<file path="src/rtl/vbsme_pkg.sv">
// Shared types and defaults for the SAD motion-estimation datapath.
package vbsme_pkg;

  localparam int DATA_W_DEF  = 32;
  localparam int COORD_W_DEF = 6;

  typedef enum logic [1:0] {
    ST_IDLE = 2'd0,
    ST_SCAN = 2'd1,
    ST_DONE = 2'd2
  } state_t;

endpackage

</file>
<file path="src/rtl/raster_counter.sv">
// Row/column raster counter over a ROWS x COLS window. Column advances on
// every enable; at the last column it wraps to 0 and the row advances.
// 'last' flags the final position of the window.
module raster_counter #(
  parameter int ROWS    = 61,
  parameter int COLS    = 61,
  parameter int COORD_W = 6
) (
  input  logic               clk,
  input  logic               rst_n,
  input  logic               clr,
  input  logic               en,
  output logic [COORD_W-1:0] row,
  output logic [COORD_W-1:0] col,
  output logic               last
);

  localparam logic [COORD_W-1:0] ROW_LAST = COORD_W'(ROWS - 1);
  localparam logic [COORD_W-1:0] COL_LAST = COORD_W'(COLS - 1);

  logic [COORD_W-1:0] row_q, row_d;
  logic [COORD_W-1:0] col_q, col_d;

  // Next position: clear wins over advance; column wraps into the next row.
  always_comb begin
    row_d = row_q;
    col_d = col_q;
    if (clr) begin
      row_d = '0;
      col_d = '0;
    end else if (en) begin
      if (col_q == COL_LAST) begin
        col_d = '0;
        row_d = row_q + 1'b1;
      end else begin
        col_d = col_q + 1'b1;
      end
    end
  end

  // Position registers with synchronous active-low reset.
  always_ff @(posedge clk) begin
    if (!rst_n) begin
      row_q <= '0;
      col_q <= '0;
    end else begin
      row_q <= row_d;
      col_q <= col_d;
    end
  end

  assign row  = row_q;
  assign col  = col_q;
  assign last = (row_q == ROW_LAST) && (col_q == COL_LAST);

endmodule

</file>
<file path="src/rtl/sad_min_tracker.sv">
// Consumes one SAD per candidate position in raster order, tracks the
// smallest value and its (row, col), and pulses Done once the whole search
// window has been consumed. Ties keep the earlier position (strict compare).
//
//   state | meaning
//   IDLE  | waiting for Start; last result stays on the outputs
//   SCAN  | accepting SADs, updating the running minimum
//   DONE  | one-cycle Done pulse with the final result
module sad_min_tracker
  import vbsme_pkg::*;
#(
  parameter int DATA_W  = DATA_W_DEF,
  parameter int ROWS    = 61,
  parameter int COLS    = 61,
  parameter int COORD_W = COORD_W_DEF
) (
  input  logic               Clk,
  input  logic               Rst_n,
  input  logic               Start,
  input  logic               Abort,
  input  logic [DATA_W-1:0]  SadIn,
  input  logic               SadValid,
  output logic               SadReady,
  output logic [DATA_W-1:0]  MinSad,
  output logic [COORD_W-1:0] MinRow,
  output logic [COORD_W-1:0] MinCol,
  output logic               Busy,
  output logic               Done
);

  state_t             state_q, state_d;
  logic [DATA_W-1:0]  min_sad_q, min_sad_d;
  logic [COORD_W-1:0] min_row_q, min_row_d;
  logic [COORD_W-1:0] min_col_q, min_col_d;

  logic               cnt_clr;
  logic               cnt_en;
  logic               cnt_last;
  logic [COORD_W-1:0] cnt_row;
  logic [COORD_W-1:0] cnt_col;

  raster_counter #(
    .ROWS    (ROWS),
    .COLS    (COLS),
    .COORD_W (COORD_W)
  ) u_raster_counter (
    .clk   (Clk),
    .rst_n (Rst_n),
    .clr   (cnt_clr),
    .en    (cnt_en),
    .row   (cnt_row),
    .col   (cnt_col),
    .last  (cnt_last)
  );

  // Next-state and minimum-update logic; Abort beats a same-cycle accept.
  always_comb begin
    state_d   = state_q;
    min_sad_d = min_sad_q;
    min_row_d = min_row_q;
    min_col_d = min_col_q;
    cnt_clr   = 1'b0;
    cnt_en    = 1'b0;
    case (state_q)
      ST_IDLE: begin
        if (Start) begin
          min_sad_d = '1;
          min_row_d = '0;
          min_col_d = '0;
          cnt_clr   = 1'b1;
          state_d   = ST_SCAN;
        end
      end
      ST_SCAN: begin
        if (Abort) begin
          state_d = ST_IDLE;
        end else if (SadValid) begin
          cnt_en = 1'b1;
          if (SadIn < min_sad_q) begin
            min_sad_d = SadIn;
            min_row_d = cnt_row;
            min_col_d = cnt_col;
          end
          if (cnt_last) begin
            state_d = ST_DONE;
          end
        end
      end
      ST_DONE: begin
        state_d = ST_IDLE;
      end
      default: begin
        state_d = ST_IDLE;
      end
    endcase
  end

  // State and result registers with synchronous active-low reset.
  always_ff @(posedge Clk) begin
    if (!Rst_n) begin
      state_q   <= ST_IDLE;
      min_sad_q <= '0;
      min_row_q <= '0;
      min_col_q <= '0;
    end else begin
      state_q   <= state_d;
      min_sad_q <= min_sad_d;
      min_row_q <= min_row_d;
      min_col_q <= min_col_d;
    end
  end

  assign SadReady = (state_q == ST_SCAN);
  assign Busy     = (state_q == ST_SCAN);
  assign Done     = (state_q == ST_DONE);
  assign MinSad   = min_sad_q;
  assign MinRow   = min_row_q;
  assign MinCol   = min_col_q;

endmodule

</file>
<file path="config.mk">
export PLATFORM = ihp-sg13g2
export DESIGN_NAME = sad_min_tracker
export DESIGN_NICKNAME = d
export VERILOG_FILES = /design/src/rtl/vbsme_pkg.sv /design/src/rtl/raster_counter.sv /design/src/rtl/sad_min_tracker.sv
export SDC_FILE = /design/constraint.sdc
export NUM_CORES = 1
export LEC_CHECK = 0
export ABC_AREA = 1
export BUFFER_PORTS_ARGS = -buffer_cell sg13g2_buf_2
export CORE_MARGIN = 25
export CORE_UTILIZATION = 46
export DETAILED_ROUTE_END_ITERATION = 7
export PLACE_DENSITY = 0.74
export SYNTH_ARGS = -nofsm -noshare
export SYNTH_HDL_FRONTEND = slang
export SYNTH_SLANG_ARGS = --single-unit
</file>
<file path="constraint.sdc">
create_clock -name Clk -period 1.7 [get_ports Clk]
set_input_delay 0.34 -clock Clk [delete_from_list [all_inputs] [get_ports Clk]]
set_output_delay 0.34 -clock Clk [all_outputs]
set_load 0.02 [all_outputs]
</file>
* Word-level counts from Yosys, hierarchy flattened *
Cells that the tools add are included.

storage, ports and cells
  output and inout port bits = 47
  word-level logic and storage cells = 52
  bits in registers = 58

cells by class
  reduce and logical (&&, ||, !) cells = 7
  order comparisons = 1
  $add $sub $neg = 2
  multiplexer cells = 25
  equal/unequal tests = 10
  bitwise operators = 1

operator list
  cell                                                                   number
  32-bit two-way mux                                                     4
  32-bit one-hot mux with 2 select lines                                 1
  6-bit two-way mux                                                      8
  32-bit < comparator                                                    1
  6-bit one-hot mux with 2 select lines                                  2
  6-bit by 1-bit adder with 6-bit output, second input constant          2
  6-bit equality test, second input constant                             2
  2-bit two-way mux                                                      4
  2-bit != test, second input constant                                   3
  1-bit two-way mux                                                      5
  5-bit AND reduction                                                    1
  2-bit one-hot mux with 2 select lines                                  1
  3-bit by 2-bit != test with 1-bit output, second input constant        1
  3-bit != test, second input constant                                   1
  3-bit AND reduction                                                    1
  2-bit by 1-bit equality test with 1-bit output, second input constant  1
  2-bit equality test, second input constant                             1
  2-bit zero test                                                        1
  2-bit by 1-bit != test with 1-bit output, second input constant        1
  2-bit AND reduction                                                    1
  2-bit nonzero test                                                     1
  2-bit OR reduction                                                     1
  1-bit logical AND                                                      1
  1-bit inverter                                                         1

* Depth between registers and ports, before layout *
Gate-level depths: netlist (run 1).

  word-level depth = 6
  gate-level depth with buffers = 25

* Cells and area by module *
From an unflattened synthesis (run 1), not the netlist that was laid out.

unflattened totals
  cells, all modules = 546
  area total of the unflattened synthesis = 7,318.9 um2

modules (own cells, without submodules)
  module           area each (um2)  instances  cells each  sequential area each (um2)
  sad_min_tracker  6,197.6          1          471         2,253.5
  raster_counter   1,121.3          1          75          587.9

* Worst setup path after synthesis (run 1) *
Ideal clock, no wire load.

  path kind = in2reg
  from = in SadIn[1]
  to = reg min_sad_q[22], in the netlist MinSad[22]
  stages on the path = 24
  setup time = 118 ps
  setup slack = 123 ps
  required time = 1,582 ps
  arrival = 1,459 ps
  path through = inv_2 > nand2_1 > nand2_2 > nand2_2 > nand2_1 > nand2_1 > nand2_2 > nand2_2 > nand2_1 > nand2_1 > nand2_2 > nand2_2 > nand2_2 > nand2_2 > nand2_2 > nand2_2 > nand2_2 > nand2_2 > buf_8 > nand2_2 > buf_8 > buf_16 > nand2_1 > nor2b_2

on the way
  longest elaborated chain between the ends = 3

RTL lines
  element                                             line                    RTL
  from (decl)                                         sad_min_tracker.sv:21   input logic [DATA_W-1:0] SadIn,
  32-bit < comparator                                 sad_min_tracker.sv:79   if (SadIn < min_sad_q) begin
  2-bit by 1-bit != test with 1-bit output (no line)  n/a
  5-bit AND reduction (no line)                       n/a
  to (signal assigned)                                sad_min_tracker.sv:107  min_sad_q <= min_sad_d;
  to (decl)                                           sad_min_tracker.sv:32   logic [DATA_W-1:0] min_sad_q, min_sad_d;

No other way between the ends.
A chain may end at the register's enable or synchronous reset.

* Worst setup path in the final report (run 1) *
  from = reg min_sad_q[2], in the netlist MinSad[2]
  to = reg min_sad_q[22], in the netlist MinSad[22]

on the way
  longest elaborated chain between the ends = 3

RTL lines
  element                                             line
  32-bit < comparator                                 sad_min_tracker.sv:79
  2-bit by 1-bit != test with 1-bit output (no line)  n/a
  5-bit AND reduction (no line)                       n/a

No other way between the ends.

==> flow_summary.toml, run 1 <==
[drt]
wl_metal3_mm = 6.05
wl_per_cell_um = 21.3
viasPerCell = 5.13
first_pass_iters = 4
wl_metal2_mm = 8.60
drtIter0Drc = 188
routed_wl_mm = 15.0
ant_nets = 0
wl_metal4_um = 319
drc_errors = 0
num_vias = 3606

[worst_setup_path]
arrival_ns = 1.78
crit_type = "reg2reg"
start_kind = "flop"
endpoint_kind = "flop"
critPathRequiredTime_ns = 1.92
crit_fanout = 8

[clock_tree]
htree_levels = 4
clock_sinks = 58
root_buffer = "buf_4"
numCtsBuffers = 17
path_clk_slew_ns = 0.03
tritoncts = "built"
insertion_delay_ns = 0.33
clockBufferDepth = 2

[finish]
final-seq-area_um2 = 2840
multi_input_area_um2 = 3510
layout-drive-gt1-share_pct = 32.7
final_util_pct = 58.5
syn_to_final_growth_pct = 22.6
final_cell_mix = "buf_2, nand2_1, nand2_2"
finalNonFillerCells = 703
layout_commonest_cell = "buf_2"
final_nets = 736
num_antenna_cells = 0
n_fill_cell = 888

[power_and_ir_drop]
switching_share_pct = 21.5
ir_drop_mv = 11.3
seqPwrFrac_pct = 53.4
leakagePower_nw = 426
p_int_mw = 2.92
pwr-share-clk_pct = 30.6
pwr-share-comb_pct = 15.9
p_per_area_nw_per_um2 = 425
switchingPower_mw = 0.799

[synthesis]
synthCells = 521
yosysSeqAreaShare_pct = 39.8
synth_cell_types = 31
yosys-top-cells-area = "dfrbpq_1, nand2_2, nand2_1"
synthesis.area_um2 = 7150
synth_top_area_share_pct = 39.8
synth_top_cell_by_area = "dfrbpq_1"
avgSynthCellArea_um2 = 13.7
synth_seq_cells = 58
yosys_warnings = 1

[grt]
groute.usage.overall_pct = 6.74
antenna_found_initial = 0
grt_max_degree = 17
first_global_vias = 3613
grt_first_pass_wirelength_mm = 23.5
overflow = 0

[timing]
period_share_pct = 91.7
max_freq_mhz = 641
timing.slew.headroom_pct = 91.3
clock_skew_ns = 0.00415
report.final.hold_viol_count = 0
drv_fanout = 1
rsz0062_at_grt = "false"
min_period_ns = 1.56
setup_viol = 0
worst_pin_slew_ns = 0.218
maxSlewViolCount = 0
fin_setup_tns_ns = 0

[placement]
dp_hpwl_mm = 12.1
portBuffers = 83
dp_cells = 680
routabilityCongestion = 0.535

[die]
die_area_um2 = 30500
std_cell_rows = 32
core_um2 = 15000
io_pins = 84
die_height_um = 175
initial_core_util_pct = 47.7
tap_cells = 0
die_w_um = 175

[run_status]
violations = "fanout limit"
status = "finished, violations left"

[hold_path]
min_path_type = "in2reg"

[run]
max-cap-violations = 0
==> Yosys cell counts (all sizes together) <==
library cell,n
nor4,5
nor2b,50
inv,66
tiehi,1
nand3b,10
dfrbpq,58
nor3,15
o21ai,8
and2,1
xnor2,2
a22oi,15
buf,24
a21oi,8
nor2,66
nand4,3
nand2,134
nand3,43
a221oi,1
dlygate4sd2,1
and3,1
nand2b,9
==> critical path: stages, from the launching register on <==
cell and delay [ns]:
dfrbpq_1 0.23, nor2_2 0.06, nor2_2 0.06, nand2_2 0.04
nand2_1 0.04, nand2_1 0.06, nand2_2 0.04, nand2_2 0.04
nand2_1 0.03, nand2_1 0.06, nand2_2 0.04, nand2_2 0.04
nand2_2 0.03, nand2_2 0.04, nand2_2 0.03, nand2_2 0.04
nand2_2 0.04, nand2_2 0.07, nand2_2 0.11, buf_1 0.18
nand2_1 0.08, nor2b_2 0.09
==> power groups by stage <==
stage                     logic, mW  clock network (mW)  registers, mW
after global routing          0.657                1.23           2.00
after global placement        0.576                   0           2.00
after floorplan               0.374                   0           2.05
final                         0.593                1.14           1.99
after CTS                     0.589                1.16           1.99
after detailed placement      0.586                   0           2.01
==> registers in the layout, indices dropped and copies added (netlist names) <==
register	count
MinRow	6
u_raster_counter.row	6
MinCol	6
state_q	2
u_raster_counter.col	6
MinSad	32
==> cell type report <==
type	count	area share, %
clock buffer	17	4.47
clock inverter	6	0.373
inverter	66	4.33
multi-input combinational	371	40.0
sequential	58	32.4
tie	58	4.81
timing repair buffer	127	13.5
==> cells by family (layout without fill, tap and decap cells) <==
logic type / count (synthesis) / after routing / synth area share, %
simple gates: 337 / 337 / 43.9
buf+inv: 91 / 216 / 11.3
xor+xnor: 2 / 2 / 0.406
other cells: 1 / 58 / 0.102
flops: 58 / 58 / 39.8
compound gates: 32 / 32 / 4.51
==> what timing repair did <==
action,in CTS,in global routing
setup endpoints to repair,0,44
setup buffers,0,1
hold buffers,0,0
gates resized for setup,0,7
==> metal layers <==
layer / vias to the layer above / part of all wire [%] / track usage, %
Metal5: - / 0 / 0
Metal4: 0 / 2.1 / 0
Metal3: 65 / 40 / 9.74
Metal2: 1559 / 57 / 18.2
Metal1: 1982 / - / -
==> path summary, 6_finish.rpt <==
path | slack (ns) | endpoint | startpoint | cells after the start
worst max register to register | 0.14 | MinSad[22]$_SDFFE_PN0P_ | MinSad[2]$_SDFFE_PN0P_ | 21
worst max-delay path | 0.14 | MinSad[22]$_SDFFE_PN0P_ | MinSad[2]$_SDFFE_PN0P_ | 21
worst min-delay path | 0.15 | state_q[1]$_SDFFE_PN0P_ | Abort | 2
worst min register to register | 0.32 | u_raster_counter.col[1]$_SDFFE_PP0P_ | u_raster_counter.col[1]$_SDFFE_PP0P_ | 2
==> through the flow <==
step                worst slack, ns  power, mW  cell area (µm²)  hold slack [ns]
finish                        0.141       3.72             8760            0.148
CTS                          0.0414       3.74             8710            0.138
global placement            -0.0710       2.58             8290            0.304
detailed placement           -0.146       2.59             8290            0.310
global route                0.00434       3.88             8760            0.128
floorplan                     0.123       2.42             7560            0.290
(Power assumes the default switching activity.)
==> inputs of run 2 (changes only) <==
Settings changed: CORE_UTILIZATION 46 to 57, PLACE_DENSITY 0.74 to 0.87.
==> run 2 against run 1 <==
Against the previous run: critical endpoint is now MinCol[5]$_SDFFE_PN0P_; worst hold slack better by 0.0033 ns; the run still ends with fanout limit unresolved; clock power about the same; clock skew about the same; worst setup slack worse by 0.031 ns; sequential cell count unchanged; global-route usage up 1.0 points; wire length down 2.0%; non-clock buffer count down 1; cell area up 0.25%; combinational power up 2%; critical path depth down 9.
==> flow_summary.toml, run 2 (synthesis results as in run 1) <==
[grt]
first_global_vias = 3625
overflow = 0
grt_first_pass_wirelength_mm = 23.1
grt_max_degree = 17
antenna_found_initial = 0
groute.usage.overall_pct = 7.78

[die]
die_area_um2 = 26200
core_um2 = 12200
io_pins = 84
die_height_um = 162
std_cell_rows = 29
initial_core_util_pct = 58.5
die_w_um = 162
tap_cells = 0

[drt]
wl_per_cell_um = 20.9
routed_wl_mm = 14.7
wl_metal2_mm = 8.34
first_pass_iters = 4
wl_metal3_mm = 5.80
drtIter0Drc = 292
ant_nets = 0
num_vias = 3612
viasPerCell = 5.15
wl_metal4_um = 538
drc_errors = 0

[finish]
num_antenna_cells = 0
layout_commonest_cell = "buf_2"
layout-drive-gt1-share_pct = 33.0
multi_input_area_um2 = 3500
syn_to_final_growth_pct = 22.9
final_nets = 735
final-seq-area_um2 = 2840
n_fill_cell = 594
largest_reg_flops = 32
final_cell_mix = "buf_2, nand2_1, nand2_2"

[timing]
timing.slew.headroom_pct = 89.6
setup_viol = 0
report.final.hold_viol_count = 0
worst_pin_slew_ns = 0.262
whs_ns = 0.152
rsz0062_at_grt = "false"
period_share_pct = 93.5
min_period_ns = 1.59
maxSlewViolCount = 0
drv_fanout = 1
fin_setup_tns_ns = 0
clock_skew_ns = 0.00397
max_freq_mhz = 629

[clock_tree]
htree_levels = 4
cts-hold-fix-buffers = 0
root_buffer = "buf_4"
numCtsBuffers = 17
insertion_delay_ns = 0.33
path_clk_slew_ns = 0.03
clock_sinks = 58
tritoncts = "built"
clockBufferDepth = 2

[placement]
dp_hpwl_mm = 12.0
portBuffers = 83
routabilityCongestion = 0.528

[power_and_ir_drop]
leakagePower_nw = 269
ir_drop_mv = 5.94
p_per_area_nw_per_um2 = 421

[run_status]
status = "finished, violations left"
violations = "fanout limit"

[worst_setup_path]
crit_type = "reg2reg"
r2r_cells = 12
crit_fanout = 5
r2r_slack_ns = 0.11
endpoint_kind = "flop"
r2r-start = "MinSad[31]$_SDFFE_PN0P_"
critPathRequiredTime_ns = 1.91
worstSetupStartpoint = "MinSad[31]$_SDFFE_PN0P_"
arrival_ns = 1.80
worst_r2r_endpoint = "MinCol[5]$_SDFFE_PN0P_"
start_kind = "flop"

[hold_path]
hp-start = "Abort"
min_path_type = "in2reg"
hold_path_end = "state_q[1]$_SDFFE_PN0P_"
whs_path_depth = 2

[run]
max-cap-violations = 0
run 2: final cells by class:
| class | count | share of cell area, % |
|---|---|---|
| Multi-Input combinational cell | 371 | 39.8 |
| Sequential cell | 58 | 32.4 |
| Timing Repair Buffer | 126 | 13.9 |
| Tie cell | 58 | 4.79 |
| Clock buffer | 17 | 4.46 |
| Inverter | 66 | 4.32 |
| Clock inverter | 6 | 0.372 |
run 2: stage by stage:
| stage | util [%] | std cells | worst slack, ns | total power [mW] | area [µm²] |
|---|---|---|---|---|---|
| 6_report | 71.9 | 702 | 0.110 | 3.70 | 8780 |
| 3_5_place_dp | 68.4 | 679 | -0.0583 | 2.60 | 8350 |
| 5_1_grt | 71.9 | 702 | 0.00195 | 3.86 | 8780 |
| 4_1_cts | 71.9 | 702 | 0.132 | 3.73 | 8770 |
| 3_3_place_gp | 68.3 | 678 | -0.0138 | 2.58 | 8340 |
| 2_1_floorplan | - | 578 | 0.123 | 2.42 | 7560 |
run 2: layer usage:
layer | GRT usage (%) | vias up | part of all wire [%]
Metal5 | 0 | - | 0
Metal4 | 0.0692 | 0 | 3.7
Metal3 | 11.2 | 92 | 40
Metal2 | 21.1 | 1544 | 57
Metal1 | - | 1976 | -
run 2: worst max path at each step:
stage	endpoint	slack [ns]	cells after the start
after floorplan	MinSad[22]$_SDFFE_PN0P_	0.12	24
after global placement	MinCol[2]$_SDFFE_PN0P_	-0.01	13
after detailed placement	MinSad[22]$_SDFFE_PN0P_	-0.06	14
after CTS	MinCol[2]$_SDFFE_PN0P_	0.13	12
after global routing	MinCol[2]$_SDFFE_PN0P_	0.002	12
final	MinCol[5]$_SDFFE_PN0P_	0.11	12
run 2: what timing repair did:
item	in CTS	in global routing
endpoints found under the setup margin	0	6
endpoints found under the hold margin	0	0
gates resized for setup	0	1
setup buffers	0	0
run 2: worst max-delay path, stage by stage (launching register included):
cell and delay [ns]:
dfrbpq_1 0.20, xnor2_1 0.13, nand3b_1 0.13, nor2b_1 0.09, o21ai_1 0.09, nor4_1 0.16
buf_1 0.12, nand2_2 0.05, nand2_2 0.05, buf_2 0.12, buf_1 0.13, nand3b_1 0.10
nor2b_1 0.09
run 2: power by group:
part | internal (mW) | switching (mW) | total (mW)
Sequential | 1.95 | 0.0372 | 1.99
Clock | 0.717 | 0.392 | 1.11
Combinational | 0.260 | 0.342 | 0.602
Total | 2.93 | 0.771 | 3.70
==> inputs of run 3 (changes only) <==
Settings changed: ABC_AREA 1 to default, CORE_UTILIZATION 57 to 55, GPL_TIMING_DRIVEN from default to 0.
==> run 3 against run 2 <==
Against the previous run: die area fell by 8.3%; sequential cell count did not move; sequential share of layout area rose by 2.8 points; critical path depth fell by 1; highest routed layer unchanged; utilization rose by 4.0 points; the flow still finishes with violations (fanout limit); synthesized cell count fell by 28%; count of clock-buffer cells in the layout did not move; critical endpoint is now MinSad[20]$_SDFFE_PN0P_; clock skew rose by 0.0029 ns; sequential power barely moved; final cell count fell by 19%; area after synthesis fell by 15%; non-clock buffer count did not move.
==> flow_summary.toml, run 3 <==
[run_status]
status = "finished, violations left"
violations = "fanout limit"

[grt]
overflow = 0
grt_max_degree = 17
grt_first_pass_wirelength_mm = 19.8
antenna_found_initial = 0
groute.usage.overall_pct = 7.43
first_global_vias = 3045

[worst_setup_path]
start_kind = "flop"
crit_fanout = 8
crit_type = "reg2reg"
critPathRequiredTime_ns = 1.88
endpoint_kind = "flop"
arrival_ns = 1.87

[timing]
period_share_pct = 99.7
clock_skew_ns = 0.00687
worst_pin_slew_ns = 0.322
max_freq_mhz = 590
maxSlewViolCount = 0
rsz0062_at_grt = "true"
setup_viol = 0
min_period_ns = 1.70
fin_setup_tns_ns = 0
timing.slew.headroom_pct = 87.2
timing.final.ws_setup_ns = 0.00475
drv_fanout = 1
report.final.hold_viol_count = 0

[synthesis]
synth_compound_area_share_pct = 13.4
synth-simple-area-share_pct = 19.4
synth_seq_cells = 58
synthFlopType = "dfrbpq_1"
yosysSeqAreaShare_pct = 46.8
avgSynthCellArea_um2 = 16.2
synthCells = 375
synthesis.area_um2 = 6070
synth_cell_types = 32
synth.area.mux_share_pct = 3.70
synth_top_area_share_pct = 46.8
ys_top_cells_by_count = "inv_1, dfrbpq_1, a221oi_1"
synth_xor_area_share_pct = 5.50
yosys-top-cells-area = "dfrbpq_1, a221oi_1, inv_1"
synth.most_common_cell = "inv_1"
yosys_warnings = 1
synth_top_cell_by_area = "dfrbpq_1"
synth_comb_area_leader = "simple AND/OR/NAND/NOR gates"

[finish]
layout_commonest_cell = "buf_2"
layout-drive-gt1-share_pct = 24.2
largest_reg_flops = 32
final_nets = 599
finalInstanceArea_um2 = 8110
n_fill_cell = 444
syn_to_final_growth_pct = 33.5
num_antenna_cells = 0
final_cell_mix = "buf_2, inv_1, tiehi"
final_util_pct = 75.9

[clock_tree]
root_buffer = "buf_4"
clock_sinks = 58
tritoncts = "built"
numCtsBuffers = 17
htree_levels = 4
cts-hold-fix-buffers = 0
insertion_delay_ns = 0.34
clockBufferDepth = 2
path_clk_slew_ns = 0.03

[die]
initial_core_util_pct = 56.9
die_height_um = 155
tap_cells = 0
die_w_um = 155
core_um2 = 10700
die_area_um2 = 24100
io_pins = 84
std_cell_rows = 27

[hold_path]
min_path_type = "in2reg"

[power_and_ir_drop]
switchingPower_mw = 0.685
power_mw = 3.51
p_int_mw = 2.83
seqPwrFrac_pct = 56.1
ir_drop_mv = 4.15
p_per_area_nw_per_um2 = 433
switching_share_pct = 19.5
leakagePower_nw = 225
pwr-share-clk_pct = 32.3
pwr-share-comb_pct = 11.6

[drt]
wl_metal2_mm = 7.50
routed_wl_mm = 13.4
wl_per_cell_um = 23.7
viasPerCell = 5.51
wl_metal4_um = 548
first_pass_iters = 4
drtIter0Drc = 274
ant_nets = 0
drc_errors = 0
num_vias = 3119
wl_metal3_mm = 5.39

[placement]
pre_cts_ws_ns = -0.480
portBuffers = 83
place_area_um2 = 7330
dp_hpwl_mm = 10.5
routabilityCongestion = 0.510

[run]
max-cap-violations = 0
-- run 3: worst max-delay path, stage by stage (launching register included) --
cell and delay, ns:
dfrbpq_1 0.22, xor2_1 0.12, nor4_2 0.13, nand4_1 0.13, buf_2 0.11, nor4_2 0.14, a221oi_1 0.14, and2_1 0.13
buf_8 0.10, buf_16 0.08, buf_16 0.07, a221oi_1 0.16
-- run 3: path summary, 6_finish.rpt --
path / from / end / slack, ns / cells after the start
setup / recovery: MinSad[20]$_SDFFE_PN0P_ / MinSad[20]$_SDFFE_PN0P_ / 0.005 / 11
hold / removal: Abort / state_q[1]$_SDFFE_PN0P_ / 0.15 / 2
setup reg to reg: MinSad[20]$_SDFFE_PN0P_ / MinSad[20]$_SDFFE_PN0P_ / 0.005 / 11
hold reg to reg: MinSad[14]$_SDFFE_PN0P_ / MinSad[14]$_SDFFE_PN0P_ / 0.33 / 2
-- run 3: what timing repair did --
item / 4_1_cts / 5_1_grt
setup buffers: 5 / 11
endpoints found under the setup margin: 40 / 41
resized for setup: 15 / 22
pin swaps: 13 / 33
-- run 3: layout make-up --
cell class                      instances  area [µm²]  area share (%)
Timing Repair Buffer                  111        1140            14.0
Multi-Input combinational cell        230        2600            32.1
Buffer                                 15         283            3.49
Clock inverter                          6        32.7           0.403
Tie cell                               58         421            5.19
Inverter                               71         386            4.77
Sequential cell                        58        2850            35.2
Clock buffer                           17         392            4.83
-- run 3: metal layers --
layer   global-route usage (%)  part of all wire [%]  up-vias
Metal5                       0                     0        -
Metal4                   0.458                   4.1        0
Metal3                    10.4                    40      109
Metal2                    20.1                    56     1371
Metal1                       -                     -     1639
-- run 3: kinds of logic (layout without fill, tap and decap cells) --
group                     Yosys count  count (layout)
AOI/OAI and AO/OA                  64              64
xor gates and xnor gates           23              23
buffers and inverters              86             220
DFF                                58              58
muxes                              12              12
other                               1              58
and+or+nand+nor                   131             131
-- run 3: power by group through the flow --
stage / Clock, mW / Combinational (mW) / Sequential [mW]
6_report: 1.13 / 0.409 / 1.97
4_1_cts: 1.14 / 0.380 / 1.96
2_1_floorplan: 0 / 0.189 / 2.01
3_5_place_dp: 0 / 0.370 / 1.98
5_1_grt: 1.21 / 0.450 / 1.97
3_3_place_gp: 0 / 0.352 / 1.98
-- run 3: per-stage QoR --
stage,hold WS (ns),cells
6_report,0.147,566
3_5_place_dp,0.324,527
4_1_cts,0.145,555
3_3_place_gp,0.309,515
2_1_floorplan,0.296,432
5_1_grt,0.122,566
